--- src/rtl/wisard_pkg.sv ---
// Shared constants and FSM state type for the WiSARD address stream generator.
package wisard_pkg;

    localparam int unsigned DEF_INDEX_WIDTH = 5;
    localparam int unsigned DEF_N_RAMS      = 27;
    localparam int unsigned DEF_ADDR_WIDTH  = 8;

    typedef enum logic {
        IDLE = 1'b0,
        SEND = 1'b1
    } state_t;

endpackage

--- src/rtl/wisard_beat_counter.sv ---
// Beat index counter: clear has priority over enable; last flags index N_RAMS-1.
module wisard_beat_counter
    import wisard_pkg::*;
#(
    parameter int unsigned INDEX_WIDTH = DEF_INDEX_WIDTH,
    parameter int unsigned N_RAMS      = DEF_N_RAMS
) (
    input  logic                   clk,
    input  logic                   rst,
    input  logic                   en_i,
    input  logic                   clr_i,
    output logic [INDEX_WIDTH-1:0] index_o,
    output logic                   last_o
);

    logic [INDEX_WIDTH-1:0] index_q;
    logic [INDEX_WIDTH-1:0] index_d;

    always_comb begin
        index_d = index_q;
        if (clr_i) begin
            index_d = '0;
        end else if (en_i) begin
            index_d = index_q + INDEX_WIDTH'(1);
        end
    end

    always_ff @(posedge clk or posedge rst) begin
        if (rst) begin
            index_q <= '0;
        end else begin
            index_q <= index_d;
        end
    end

    assign index_o = index_q;
    assign last_o  = (index_q == INDEX_WIDTH'(N_RAMS - 1));

endmodule

--- src/rtl/wisard_stream_gen.sv ---
// Serialises one packed WiSARD sample into N_RAMS address beats with sop/eop/index,
// accepting the next sample on the last-beat handshake so streams run back-to-back.
module wisard_stream_gen
    import wisard_pkg::*;
#(
    parameter int unsigned INDEX_WIDTH = DEF_INDEX_WIDTH,
    parameter int unsigned N_RAMS      = DEF_N_RAMS,
    parameter int unsigned ADDR_WIDTH  = DEF_ADDR_WIDTH
) (
    input  logic                         clk,
    input  logic                         rst,
    input  logic                         in_valid,
    output logic                         in_ready,
    input  logic [N_RAMS*ADDR_WIDTH-1:0] in_data,
    output logic                         src_valid,
    input  logic                         src_ready,
    output logic [ADDR_WIDTH-1:0]        src_data,
    output logic                         sop,
    output logic                         eop,
    output logic [INDEX_WIDTH-1:0]       index
);

    localparam int unsigned DATA_W = N_RAMS * ADDR_WIDTH;

    state_t              state_q;
    logic [DATA_W-1:0]   hold_q;
    logic                last;
    logic                beat_hs;
    logic                last_hs;
    logic                accept;

    assign src_valid = (state_q == SEND);
    assign beat_hs   = src_valid & src_ready;
    assign last_hs   = beat_hs & last;
    // Gated by rst so no sample is offered acceptance while reset is held.
    assign in_ready  = ~rst & ((state_q == IDLE) | last_hs);
    assign accept    = in_valid & in_ready;

    wisard_beat_counter #(
        .INDEX_WIDTH (INDEX_WIDTH),
        .N_RAMS      (N_RAMS)
    ) u_beat_counter (
        .clk     (clk),
        .rst     (rst),
        .en_i    (beat_hs),
        .clr_i   (accept | last_hs),
        .index_o (index),
        .last_o  (last)
    );

    always_ff @(posedge clk or posedge rst) begin
        if (rst) begin
            state_q <= IDLE;
            hold_q  <= '0;
        end else begin
            if (accept) begin
                hold_q  <= in_data;
                state_q <= SEND;
            end else if (last_hs) begin
                state_q <= IDLE;
            end
        end
    end

    // Beat select from the holding register, aligned with the current index.
    always_comb begin
        src_data = '0;
        for (int unsigned k = 0; k < N_RAMS; k++) begin
            if (index == INDEX_WIDTH'(k)) begin
                src_data = hold_q[k*ADDR_WIDTH +: ADDR_WIDTH];
            end
        end
    end

    assign sop = src_valid & (index == '0);
    assign eop = src_valid & last;

endmodule

--- config.mk ---
export PLATFORM = asap7
export DESIGN_NAME = wisard_stream_gen
export DESIGN_NICKNAME = d
export VERILOG_FILES = /design/src/rtl/wisard_pkg.sv /design/src/rtl/wisard_beat_counter.sv /design/src/rtl/wisard_stream_gen.sv
export SDC_FILE = /design/constraint.sdc
export NUM_CORES = 1
export LEC_CHECK = 0
export BUFFER_PORTS_ARGS = -buffer_cell BUFx2_ASAP7_75t_R
export CORE_UTILIZATION = 35
export CORNER = TC
export CTS_BUF_LIST = BUFx4_ASAP7_75t_R
export CTS_CLUSTER_SIZE = 30
export DETAILED_ROUTE_END_ITERATION = 16
export HOLD_SLACK_MARGIN = 8.0
export REMOVE_ABC_BUFFERS = 1
export SYNTH_ARGS = -nofsm -noshare
export SYNTH_HDL_FRONTEND = slang
export SYNTH_SLANG_ARGS = --single-unit
export TNS_END_PERCENT = 10
--- constraint.sdc ---
# times in ps, capacitances in fF
create_clock -name clk -period 1750 [get_ports clk]
set_input_delay 0 -clock clk [delete_from_list [all_inputs] [get_ports clk]]
set_output_delay 0 -clock clk [all_outputs]
set_load 5 [all_outputs]
==> results by stage, run 1 <==
CTS:
- The number of buffers created by CTS is between 40 and 50.
- The count of hold-fix buffers inserted at cts is approximately 320.
- The H-tree generated during clock tree synthesis spans 2 levels.
- The count of cells resized by post-cts repair is 0.
- At the later pin of the worst-skew pair, clock insertion delay measures ~98 ps.
- In this run the post-CTS setup repair buffer count came out at 0.
- The clock net in this run drives a total of 222 sinks.
- TritonCTS built the clock tree.
- After clock tree synthesis, the clock-pin slew on the worst setup and hold paths is 18 ps.
- The buffer cell driving the clock tree root is BUFx4_ASAP7_75t_R.
- The maximum count of clock buffers along a single path is 3.

Global routing:
- The M3 layer usage reported by global route is 21.1%.
- The number of global-route vias before repair is 12,200.
- After global routing the overflow that remains totals 0.
- The first global-routing pass estimated about 7 mm of wire.
- The largest net degree at the start of global routing is 131.
- The M2 track demand over resource in global routing is 25.1%.
- For this run, the total global-route usage over all layers was measured as 10.6%.
- The busiest metal layer after global routing is M2.
- The M4 track demand over resource in global routing is under 10%.

Finish:
- In the layout the commonest cells are BUFx2_ASAP7_75t_R (929), NAND2x1_ASAP7_75t_R (225), DFFASRHQNx1_ASAP7_75t_R (222), TIEHIx1_ASAP7_75t_R (222), OA21x2_ASAP7_75t_R (219).
- Once layout is complete, the cells apart from fillers number 2,266.
- The sequential cells in the finished layout cover a total of 84.2 sq um.
- Compared with the post-synthesis result, the final layout area differs by 51.5%.
- Of the cells placed in the final design, the portion with a size suffix greater than 1 is between 60% and 70%.
- Leaving out fill and tap cells, the most frequent cell in the layout is BUFx2_ASAP7_75t_R.
- The final layout contains around 2,300 nets.
- The multi-input combinational cell area is 67.1 sq um.
- 0 antenna diodes ended up in the layout.
- The count of filler cells inserted in the layout is 2,316.

Routing:
- The total routed wire length on the M2 layer is between 1.5 and 2 mm.
- The number of DRC violations after detailed routing is 0.
- Detailed routing placed a total of 2.55 mm of wire on M3.
- Using the TritonRoute via totals, the vias-per-cell ratio works out to 6.53.
- The routed wire length on M4 is 531 microns.
- The number of detailed-route iterations in the first pass is 4.
- Dividing the detail-routed wire length by the instance count gives 2.25 microns.
- The violation count after the first detailed-routing iteration is 473.
- The count of nets left with antenna violations once routing finished came out at 0.
- After detailed routing, the total wire length is 5.11 mm.
- The detailed-route via count is 14,800.

Power:
- Net switching is 34.0% of the power.
- The static leakage is 187 nW.
- The internal power of the cells totals around 0.52 mW.
- The share of total power dissipated in combinational logic is 46.5%.
- Registers are responsible for 37.9% of the overall power.
- The maximum VDD drop is 1.36 mV.
- The ratio of total power to cell area is 3260 mW/mm^2.
- The power spent charging and discharging nets is 0.268 mW.
- In this run, the clock network consumes 15.6% of the power.

Place:
- OpenSTA, run right after detailed placement, puts the worst setup slack at 1144 ps.
- The detailed-placement wirelength estimate is 3.21 mm.
- The congestion estimate from routability-driven global placement came to between 0.5 and 0.6.
- In this run the tool buffered the top-level ports with 236 buffer cells.
- The placed cell count is 1,501.

Setup path:
- The maximum fanout along the worst path is between 100 and 150.
- The type of the worst setup path is reg -> reg.
- For the worst setup path, the data arrival time is 736 ps.
- The type of origin of the critical path is a flip-flop.
- The category of the worst setup path capture point is a flip-flop.
- The required arrival time at the worst endpoint is 1827 ps.

STA:
- The final period demand of the worst path is approximately 660 ps.
- The number of pins exceeding their max-slew limit in the final report is 106.
- The part of the cycle the worst path needs is 37.7%.
- The top achievable clock speed is roughly 1.5 GHz.
- The final hold slack is -37.9 ps.
- Setup violations remaining at the end of the flow were counted as 0.
- The final worst setup slack is 1091 ps.
- The post-route setup TNS is 0 ps.
- Across the routed clock network, the largest skew measured is 7.16 ps.
- Setup repair after global routing left no endpoint under its margin.
- The total count of hold-check failures in the final report is between 200 and 250.
- The normalized max-slew margin is -24.4%.
- The pin slew with the least headroom to its limit is 398 ps.

Outcome:
- The final reports fail on negative hold slack, max-slew violations.
- The flow ran to the end, but the final reports show violations.

Yosys:
- The number of different library cells used by synthesis comes to 37.
- Synthesis produced a netlist whose cell count is 957.
- The biggest area contributor in the post-synthesis netlist is DFFASRHQNx1_ASAP7_75t_R.
- The sequential-to-total area share from yosys stat is 52.7%.
- The number of synthesized register bits is 222.
- The average instance area after synthesis is 0.167 sq um.
- For this run, the number of Yosys warnings is 1.
- After synthesis the cells add up to 160 sq um.
- In this run the biggest area consumer among cell types represents a little over half of the synthesized area.
- Ranked by total cell area, the synthesized netlist is headed by DFFASRHQNx1_ASAP7_75t_R (53%), OA21x2_ASAP7_75t_R (14%), NAND2x1_ASAP7_75t_R (12%), OA22x2_ASAP7_75t_R (4.3%), BUFx6f_ASAP7_75t_R (2.3%).

Floorplan:
- The total area inside the core boundary comes to 449 sq um.
- After floorplanning, the core was divided into between 70 and 80 placement rows.
- The floorplan die height is 23.4 microns.
- From left edge to right edge, the die measures 23.4 microns.
- The area of the die is 546 sq um.
- The initial utilization of the core area, before any placement, comes to 35.5%.
- around 240 I/O pins were placed.

Job:
- The number of max-cap violations is 0.

Hold path:
- The worst hold path belongs to the class in -> reg.
==> cell type report <==
cell class	count	area share [%]
Tap cell	156	1.88
Timing Repair Buffer	936	28.3
Clock buffer	64	2.70
Multi-Input combinational cell	645	27.8
Inverter	13	0.313
Sequential cell	222	34.8
Clock inverter	8	0.193
Tie cell	222	4.01
==> cells in the mapped netlist <==
library cell and number:
NAND3x1_ASAP7_75t_R 1, AOI22x1_ASAP7_75t_R 1, BUFx3_ASAP7_75t_R 12, BUFx6f_ASAP7_75t_R 25, OA222x2_ASAP7_75t_R 8, OA22x2_ASAP7_75t_R 47, OAI21x1_ASAP7_75t_R 1, OR2x2_ASAP7_75t_R 14
OR3x1_ASAP7_75t_R 15, AND3x1_ASAP7_75t_R 4, INVx1_ASAP7_75t_R 8, NAND2x2_ASAP7_75t_R 1, BUFx2_ASAP7_75t_R 37, OA33x2_ASAP7_75t_R 16, OR5x1_ASAP7_75t_R 6, AND5x1_ASAP7_75t_R 6
AND5x2_ASAP7_75t_R 1, OA211x2_ASAP7_75t_R 5, NAND3x2_ASAP7_75t_R 1, AO221x1_ASAP7_75t_R 1, AO21x2_ASAP7_75t_R 1, OAI22x1_ASAP7_75t_R 24, INVx3_ASAP7_75t_R 2, BUFx4f_ASAP7_75t_R 2
INVx5_ASAP7_75t_R 1, OR4x1_ASAP7_75t_R 20, AO21x1_ASAP7_75t_R 5, AND2x2_ASAP7_75t_R 6, INVx2_ASAP7_75t_R 2, OA21x2_ASAP7_75t_R 219, NAND2x1_ASAP7_75t_R 225, DFFASRHQNx1_ASAP7_75t_R 222
AND4x1_ASAP7_75t_R 12, AO32x1_ASAP7_75t_R 2, NOR2x1_ASAP7_75t_R 2, OR4x2_ASAP7_75t_R 1, TIEHIx1_ASAP7_75t_R 1
==> state kept, by name, indices dropped and copies added (netlist names) <==
signal,cells
hold_q,216
src_valid,1
u_beat_counter.index_o,5
==> stage by stage <==
step	cell area (sq um)	utilization (%)	hold slack, ps	power [mW]
detailed placement	184	41.0	7.34	0.582
CTS	214	47.7	-79.7	0.741
floorplan	162	-	10.7	0.530
finish	242	53.8	-37.9	0.788
global route	242	53.8	-46.4	0.814
global placement	184	41.0	8.00	0.580
==> cells by family after synthesis <==
group                  after synthesis  synth area share (%)
other                                1                0.0274
buffers and inverters               89                  5.22
DFF                                222                  52.7
AOI/OAI and AO/OA                  330                  23.9
and+or+nand+nor                    315                  18.1
==> routing by layer <==
layer,part of all wire (%),vias to the layer above
M1,-,5445
M2,36,8182
M3,50,988
M4,10,172
M5,3.5,0
M6,0,0
M7,0,-
==> power by group through the flow <==
stage / sequential [mW] / clock [mW] / combinational [mW]
3_3_place_gp: 0.301 / 0 / 0.279
4_1_cts: 0.298 / 0.124 / 0.320
3_5_place_dp: 0.301 / 0 / 0.281
5_1_grt: 0.302 / 0.131 / 0.381
2_1_floorplan: 0.296 / 0 / 0.234
6_report: 0.299 / 0.123 / 0.366
==> worst max-delay path, stage by stage (launching register included) <==
cell                     delay, ps
DFFASRHQNx1_ASAP7_75t_R        120
INVx3_ASAP7_75t_R               47
AND5x2_ASAP7_75t_R              53
AO21x2_ASAP7_75t_R              33
NAND3x2_ASAP7_75t_R             27
BUFx3_ASAP7_75t_R               95
BUFx6f_ASAP7_75t_R              73
OA21x2_ASAP7_75t_R              58
BUFx2_ASAP7_75t_R               20
==> path summary, 6_finish.rpt <==
| path | from | end | slack [ps] | cells past startpoint |
|---|---|---|---|---|
| min | in_valid | hold_q[134] | -38 | 4 |
| max | u_beat_counter.index_o[3] | hold_q[113] | 1091 | 8 |
| max reg2reg | u_beat_counter.index_o[3] | hold_q[113] | 1091 | 8 |
| min reg2reg | hold_q[44] | hold_q[44] | 87 | 3 |
| min in group asynchronous | rst | hold_q[105] | 19 | 8 |
| max in group asynchronous | rst | hold_q[150] | 1481 | 10 |
(Power assumes the default switching activity.)
==> inputs of run 2 (changes only) <==
- ABC_AREA: unset -> 1
- clock period: 1750 -> 610 ps (I/O delays scaled with it)
==> results by stage, run 2 <==
Outcome:
- The run finished, with violations left.
- The checks that failed: negative hold slack.

Global routing:
- The overall routing resource usage is 10.3% (-0.30 points).
- The number of global-route vias before repair is 12,600 (+3.4%).
- The largest net degree at the start of global routing is 125 (-4.6%).
- The total global routing overflow is 0 (unchanged).
- The wire length of the first global-routing pass is 7.14 mm (+2.0%).

Floorplan:
- The total I/O pin count is 237 (unchanged).
- The die width is 23.7 microns (+1.5%).
- The floorplan die height came to 23.7 microns (+1.5%).
- The floorplan core area is 468 sq um (+4.1%).
- The site row count is 80 (+2.6%).
- The initial core utilization is 35.2% (-0.31 points).
- The area of the die came to 562 sq um (+2.9%).

Place:
- The detailed-placement wirelength estimate is 3.25 mm (+1.3%).
- The count of buffers inserted at the top-level ports came to 236 (unchanged).
- The placed cell count was 1,619 (+7.9%).
- The cell area reported after detailed placement came to 193 sq um (+4.7%).
- The last weighted congestion value of the routability-driven placer came to 0.559 (+0.45%).

Yosys:
- The most common cell in the synthesized netlist is NAND2x1_ASAP7_75t_R.
- The number of warnings issued by yosys is 1 (unchanged).
- The average instance area after synthesis is 0.157 sq um (-5.6%).
- The number of synthesized register bits is 222 (unchanged).
- The sequential-to-total area share from yosys stat came to 51.1% (-1.6 points).
- The post-synthesis instance area was 165 sq um (+3.2%).
- By area the synthesized netlist is led by DFFASRHQNx1_ASAP7_75t_R (51%), NAND2x1_ASAP7_75t_R (13%), OA21x2_ASAP7_75t_R (13%), NOR2x1_ASAP7_75t_R (4.3%), OAI22x1_ASAP7_75t_R (3.6%).
- The commonest cells after synthesis are NAND2x1_ASAP7_75t_R (253), DFFASRHQNx1_ASAP7_75t_R (222), OA21x2_ASAP7_75t_R (202).
- The primary flip-flop cell chosen by synthesis mapping is DFFASRHQNx1_ASAP7_75t_R.
- The async set-or-reset flop fraction in the synthesized netlist was 100% (unchanged).
- The fraction of synthesized cell area taken by the top area cell type is 51.1% (-1.6 points).
- The dominant cell type by area after synthesis is DFFASRHQNx1_ASAP7_75t_R.
- The number of cells produced by synthesis is 1,047 (+9.4%).
- The distinct cell type count after synthesis was 28 (-24%).

Setup path:
- The maximum fanout along the worst path came to 18 (-86%).
- The category of the worst setup path capture point is an output port.
- The internal reg-to-reg setup slack is 84 ps (-1007 ps).
- The length in cells of the worst reg-to-reg path was 11 (+3).
- The type of origin of the critical path is a flip-flop.
- The type of the worst setup path is reg -> out.
- The reg-to-reg critical path endpoint is hold_q[39].
- The startpoint of the worst register-to-register path is u_beat_counter.index_o[3].
- The worst endpoint data arrival time is 541 ps (-195 ps).
- The required arrival time at the worst endpoint came to 610 ps (-1217 ps).

STA:
- The pin slew with the least headroom to its limit is 241 ps (-157 ps).
- The final clock skew is 5.87 ps (-1.28 ps).
- The part of the cycle the worst path needs is 88.7%.
- The final hold slack is -27.5 ps (+10.5 ps).
- For the finished layout, the period the worst path requires is 541 ps.
- Static timing analysis puts the maximum clock frequency at 1.85 GHz.
- The normalized max-slew margin is 24.5% (+49 points).
- The post-route setup TNS is 0 ps (unchanged).
- The number of pins exceeding their max-slew limit in the final report is 0 (-100%).
- Setup repair after global routing left no endpoint under its margin.
- The total count of hold-check failures in the final report is 175 (-15%).
- The count of final setup violators is 0 (unchanged).

Finish:
- Leaving out fill and tap cells, the most frequent cell in the layout is BUFx2_ASAP7_75t_R.
- The final instance area is 255 sq um (+5.6%).
- The multi-input combinational cell area is 74.5 sq um (+11%).
- The final antenna diode count was 0 (unchanged).
- The flip-flop count of the largest register, all copies and words added was 216 (unchanged).
- Relative to the synthesized area, the layout overhead comes to 54.9%.
- The share of post-route cells with drive strength above 1 came to 57.8% (-5.4 points).
- The final non-filler cell total is 2,449 (+8.1%).
- The register with the most flip-flops is hold_q.
- The top cell types in the final layout, fill and taps aside, are BUFx2_ASAP7_75t_R (987), NAND2x1_ASAP7_75t_R (253), DFFASRHQNx1_ASAP7_75t_R (222), TIEHIx1_ASAP7_75t_R (222), OA21x2_ASAP7_75t_R (202).
- The count of filler cells inserted in the layout is 2,428 (+4.8%).
- The register area came to 84.2 sq um (unchanged).
- The number of nets in the final layout is 2,476 (+7.6%).

Routing:
- The number of DRC violations after detailed routing is 0 (unchanged).
- The vias per cell is 6.25 (-4.3%).
- The violation count after the first detailed-routing iteration is 245 (-48%).
- The routed wire length is 5.17 mm (+1.2%).
- The post-route antenna net violation count came to 0 (unchanged).
- The number of detailed-route iterations in the first pass is 4 (unchanged).
- The detailed-route via count is 15,300 (+3.5%).
- The wire length per cell is 2.11 microns (-6.4%).

CTS:
- The clock latency of the later-clocked register in the worst-skew pair is 99 ps (about the same).
- The count of cells resized by post-cts repair came to 0 (unchanged).
- The clock transition time at the flip-flop clock pins of the worst setup and hold paths is 18 ps (about the same).
- The number of buffers created by CTS came to 43 (+2.4%).
- TritonCTS built the clock tree.
- The maximum count of clock buffers along a single path is 3 (unchanged).
- The number of clock sinks came to 222 (unchanged).
- The buffer cell driving the clock tree root is BUFx4_ASAP7_75t_R.
- The number of H-tree levels is 2 (unchanged).

Job:
- The number of max-cap violations is 0 (unchanged).

Power:
- The static leakage is 232 nW (+24%).
- The maximum VDD drop is 4.78 mV (+250%).
- The power after layout is 1.70 mW (+120%).
- The ratio of total power to cell area was 6640 mW/mm^2 (+100%).

Hold path:
- The number of cells traversed by the worst hold path is 5 (+1).
- The classification of the worst-slack hold path is in -> reg.
- The startpoint of the tightest hold check path is in_data[147].
- The endpoint of the worst hold path is hold_q[147].
==> run 2: worst max-delay path, stage by stage, from the launching register on <==
cell and delay, ps:
DFFASRHQNx1_ASAP7_75t_R 113, INVx2_ASAP7_75t_R 75, NOR2x1_ASAP7_75t_R 50, NAND2x1_ASAP7_75t_R 70, OA22x2_ASAP7_75t_R 46, NAND2x1_ASAP7_75t_R 14
NOR3x1_ASAP7_75t_R 21, NAND3x1_ASAP7_75t_R 14, BUFx2_ASAP7_75t_R 30
==> run 2: where the power goes <==
part	leakage, nW	internal [mW]	switching [mW]
logic	179	0.368	0.346
clock network	8.52	0.196	0.172
registers	44.5	0.535	0.0787
==> run 2: timing repair <==
action / CTS / global route
setup buffers: 0 / 0
hold endpoints to repair: 299 / 299
hold buffers: 342 / 410
endpoints found under the setup margin: 0 / 0
==> run 2: layer usage <==
metal	track usage (%)	up-vias	wire, microns
M1	-	5768	-
M2	24.2	8352	1900
M3	20.7	979	2580
M4	3.25	197	495
M5	2.29	2	183
M6	0	2	0
M7	0	-	1
==> run 2: kinds of logic (layout without fill, tap and decap cells) <==
family | Yosys count | count (layout) | share of synthesized area, %
buffers and inverters | 88 | 1109 | 3.72
DFF | 222 | 222 | 51.1
AOI/OAI and AO/OA | 310 | 310 | 21.1
xor gates and xnor gates | 2 | 2 | 0.195
other | 1 | 222 | 0.0265
and+or+nand+nor | 424 | 424 | 23.9
==> run 2: worst max path at each step <==
stage	start	to	slack, ps	cells past startpoint
final	u_beat_counter.index_o[4]	src_data[6]	69	8
after detailed placement	u_beat_counter.index_o[3]	hold_q[31]	148	10
after floorplan	u_beat_counter.index_o[4]	hold_q[0]	-519	6
after CTS	u_beat_counter.index_o[4]	src_data[4]	63	8
after global routing	u_beat_counter.index_o[4]	src_data[4]	40	8
after global placement	u_beat_counter.index_o[3]	hold_q[54]	153	10
==> run 2: per-stage QoR <==
step	hold slack [ps]	util [%]	setup slack, ps
2_1_floorplan	7.16	-	-519
5_1_grt	-36.5	54.6	39.9
3_3_place_gp	27.2	41.3	153
4_1_cts	-80.9	48.2	63.1
6_report	-27.5	54.6	68.7
3_5_place_dp	27.2	41.3	148
==> run 2: cell type report <==
cell class              instances  area share (%)
clock buffers                  66            2.64
clock inverters                12           0.280
inverters                      34           0.651
multi-input cells             736            29.2
flip-flops and latches        222            33.0
well taps                     160            1.83
tie cells                     222            3.80
repair buffers                997            28.7
==> inputs of run 3 (changes only) <==
- SYNTH_HIERARCHICAL: unset -> 1
- SYNTH_MINIMUM_KEEP_SIZE: unset -> 0
- clock period: 610 -> 628 ps (I/O delays scaled with it)
==> results by stage, run 3 <==
Power:
- The static leakage came to 206 nW (-11%).
- The ratio of total power to cell area was 9130 mW/mm^2 (+38%).
- The power after layout is 2.47 mW (+46%).
- The maximum VDD drop is 3.12 mV (-35%).

Routing:
- The highest routing layer actually used is M5.
- The vias per cell is 6.23 (-0.33%).
- The number of detailed-route iterations in the first pass was 4 (unchanged).
- The routed wire length on M4 is 497 microns (+0.40%).
- The detailed-route via count is 16,500 (+8.0%).
- The post-route antenna net violation count is 0 (unchanged).
- The violation count after the first detailed-routing iteration is 309 (+26%).
- The routed wire length is 5.61 mm (+8.6%).
- The wire length per cell is 2.11 microns (+0.24%).
- The total routed wire length on the M2 layer is 2.15 mm (+13%).
- The number of DRC violations after detailed routing is 0 (unchanged).
- The sum of M3 wire segment lengths after detailed routing is 2.77 mm (+7.2%).

Finish:
- The register area is 84.2 sq um (unchanged).
- The multi-input combinational cell area came to 82.3 sq um (+10%).
- More flip-flops sit in one register than any other, and that register is hold_q.
- The final antenna diode count is 0 (unchanged).
- The share of post-route cells with drive strength above 1 came to 53.5% (-4.3 points).
- The most common cell after layout, fill and taps aside is BUFx2_ASAP7_75t_R.
- The final core utilization is 53.8% (-0.84 points).
- The count of filler cells inserted in the layout was 2,495 (+2.8%).
- In the layout the commonest cells are BUFx2_ASAP7_75t_R (1,048), DFFASRHQNx1_ASAP7_75t_R (222), TIEHIx1_ASAP7_75t_R (222).
- The flip-flop count of the largest register, all copies and words added is 216 (unchanged).
- The area growth from synthesis to layout is 52.3%.
- The final non-filler cell total is 2,653 (+8.3%).
- The number of nets in the final layout came to 2,678 (+8.2%).

Floorplan:
- The floorplan core area is 503 sq um (+7.6%).
- The initial core utilization came to 35.3% (+0.050 points).
- The floorplan die height is 24.5 microns (+3.5%).
- The site row count is 83 (+3.8%).
- The area of the die is 602 sq um (+7.1%).
- The die width is 24.5 microns (+3.5%).
- The total I/O pin count is 237 (unchanged).

STA:
- The number of pins exceeding their max-slew limit in the final report is 32 (+32).
- The final hold slack is -27.8 ps (-0.305 ps).
- The final clock skew is 6.17 ps (+0.293 ps).
- The total count of hold-check failures in the final report is 119 (-32%).
- The clock period could shrink to 529 ps.
- Of the available clock period, the critical path in the final layout requires a little over four fifths.
- The final worst setup slack was 99.1 ps (+30.4 ps).
- Based on the critical path, the design can be clocked at up to 1.89 GHz.
- The normalized max-slew margin is -4.68% (-29 points).
- The pin slew with the least headroom to its limit is 335 ps (+93.5 ps).
- The count of final setup violators is 0 (unchanged).
- Setup repair after global routing left no endpoint under its margin.

CTS:
- The buffer cell driving the clock tree root is BUFx4_ASAP7_75t_R.
- The count of cells resized by post-cts repair is 0 (unchanged).
- The clock latency of the later-clocked register in the worst-skew pair was 99 ps (about the same).
- The number of buffers created by CTS came to 42 (-2.3%).
- The count of hold-fix buffers inserted at cts is 369 (+7.9%).
- The clock transition time at the flip-flop clock pins of the worst setup and hold paths is 19 ps (about the same).
- The CTS tree is built.
- The maximum count of clock buffers along a single path is 3 (unchanged).
- The number of H-tree levels was 2 (unchanged).
- The number of clock sinks is 222 (unchanged).
- The number of setup buffers added after CTS was 0 (unchanged).

Yosys:
- The sequential-to-total area share from yosys stat is 47.4% (-3.7 points).
- After synthesis, the cell types taking the most area are DFFASRHQNx1_ASAP7_75t_R (47%), NAND2x1_ASAP7_75t_R (10%), OA21x2_ASAP7_75t_R (8.6%), NOR2x1_ASAP7_75t_R (5.0%), AND3x1_ASAP7_75t_R (4.0%).
- The dominant cell type by area after synthesis is DFFASRHQNx1_ASAP7_75t_R.
- Sorting the synthesized cells by how often they occur yields DFFASRHQNx1_ASAP7_75t_R (222), NAND2x1_ASAP7_75t_R (210), OA21x2_ASAP7_75t_R (149).
- The fraction of synthesized cell area taken by the top area cell type came to 47.4% (-3.7 points).
- The number of warnings issued by yosys was 33 (+32).
- The average instance area after synthesis is 0.148 sq um (-5.9%).
- The async set-or-reset flop fraction in the synthesized netlist is 100% (unchanged).
- The post-synthesis instance area is 178 sq um (+7.8%).
- Among all flip-flop cells after synthesis, the most frequent one is DFFASRHQNx1_ASAP7_75t_R.
- The number of cells produced by synthesis is 1,199 (+15%).
- The most common cell in the synthesized netlist is DFFASRHQNx1_ASAP7_75t_R.
- The distinct cell type count after synthesis is 36 (+29%).
- The number of synthesized register bits is 222 (unchanged).

Job:
- The number of max-cap violations is 0 (unchanged).

Setup path:
- The length in cells of the worst reg-to-reg path came to 10 (-1).
- The worst register-to-register path begins at u_beat_counter/index_o[4].
- The buffer and inverter count on the worst path is 3 (+1).
- The worst endpoint data arrival time is 529 ps (-12 ps).
- The critical path goes through INVx1 -> NOR2x1 -> BUFx3 -> NAND2x1 -> NOR2x1 -> AO22x1 -> NOR2x1 -> NAND2x1 -> NOR2x1 -> NAND2x2 -> BUFx2.
- The highest cell delay on the worst timing path is 80 ps (-33 ps).
- The cell family contributing the most delay on the critical path is simple AND/OR/NAND/NOR gates.
- On the critical path, the stage with the largest delay is an instance of NAND2x1_ASAP7_75t_R.
- The start point of the critical path is u_beat_counter/index_o[3].
- Among the stages of the critical path, the cell type that occurs most often is NOR2x1_ASAP7_75t_R.
- In this run the critical register-to-register path is captured at hold_q[133].
- The maximum fanout along the worst path is 14 (-4).
- The worst setup path is launched from a flip-flop.
- The internal reg-to-reg setup slack is 135 ps (+51 ps).
- STA classifies the critical path endpoint as an output port.
- The type of the worst setup path is reg -> out.
- The required arrival time at the worst endpoint was 628 ps (+18 ps).

Place:
- The setup slack after placement is 195 ps (+47.6 ps).
- The last weighted congestion value of the routability-driven placer is 0.565 (+1.1%).
- The count of buffers inserted at the top-level ports is 236 (unchanged).
- The placed cell count is 1,768 (+9.2%).
- The detailed-placement wirelength estimate is 3.60 mm (+11%).

Hold path:
- The number of cells traversed by the worst hold path is 5 (unchanged).
- The classification of the worst-slack hold path is in -> reg.
- The endpoint of the worst hold path is hold_q[45].
- The worst hold path begins at in_data[45].

Global routing:
- The overall routing resource usage is 10.3% (+0.065 points).
- The wire length of the first global-routing pass is 7.79 mm (+9.0%).
- The largest net degree at the start of global routing is 114 (-8.8%).
- The number of global-route vias before repair is 13,900 (+10%).
- The total global routing overflow is 0 (unchanged).

Outcome:
- The checks that failed: negative hold slack, max-slew violations.
- The flow ran to the end, but the final reports show violations.
-- run 3: cell types whose count changed in the layout (fill, tap and decap cells not counted), sizes merged, moves of 14 or more --
cell   previous run  this run
AND3             28        81
NAND3            17        36
OA21            202       149
BUF            1063      1127
INV              46       107
OAI22            41        27
NAND2           256       224
NOR2             83       112
OR3               8        30
AO21             22        73
OA22             29         4
-- run 3: through the flow --
| stage | TNS [ps] | area, sq um | hold slack (ps) |
|---|---|---|---|
| 2_1_floorplan | -230481 | 181 | -10.5 |
| 3_3_place_gp | 0 | 204 | 23.5 |
| 3_5_place_dp | 0 | 204 | 24.9 |
| 4_1_cts | 0 | 238 | -79.4 |
| 5_1_grt | 0 | 271 | -35.7 |
| 6_report | 0 | 271 | -27.8 |
-- run 3: tightest hold or removal path, stage by stage --
cell and delay (ps):
BUFx2_ASAP7_75t_R 15, BUFx2_ASAP7_75t_R 17, BUFx2_ASAP7_75t_R 17, OA21x2_ASAP7_75t_R 22
BUFx2_ASAP7_75t_R 17
-- run 3: power by group --
group / switching, mW / total, mW / internal [mW] / leakage, nW
registers: 0.151 / 0.877 / 0.725 / 40.7
logic: 0.630 / 1.25 / 0.617 / 157
clock network: 0.162 / 0.346 / 0.184 / 8.18
-- run 3: kinds of logic after synthesis --
kind of cell	count (synthesis)	synth area share, %
simple gates	515	28.7
buf+inv	166	6.27
flops	222	47.4
compound gates	294	17.6
other cells	2	0.0492
-- run 3: worst max path at each step --
stage	endpoint	cells past startpoint
finish	src_data[0]	11
global route	src_data[0]	11
CTS	src_data[0]	11
detailed placement	hold_q[133]	9
global placement	hold_q[212]	9
floorplan	hold_q[103]	7
-- run 3: layer usage --
metal	GRT usage, %	up-vias
M1	-	6278
M2	24.9	9076
M3	20.2	982
M4	2.89	183
M5	2.84	0
M6	0	0
M7	0	-
-- run 3: cell type report --
type / count / area share, %
multi-input combinational: 809 / 30.4
timing repair buffer: 1063 / 28.8
inverter: 98 / 1.70
clock inverter: 9 / 0.210
tap: 166 / 1.79
sequential: 222 / 31.1
clock buffer: 64 / 2.41
tie: 222 / 3.59
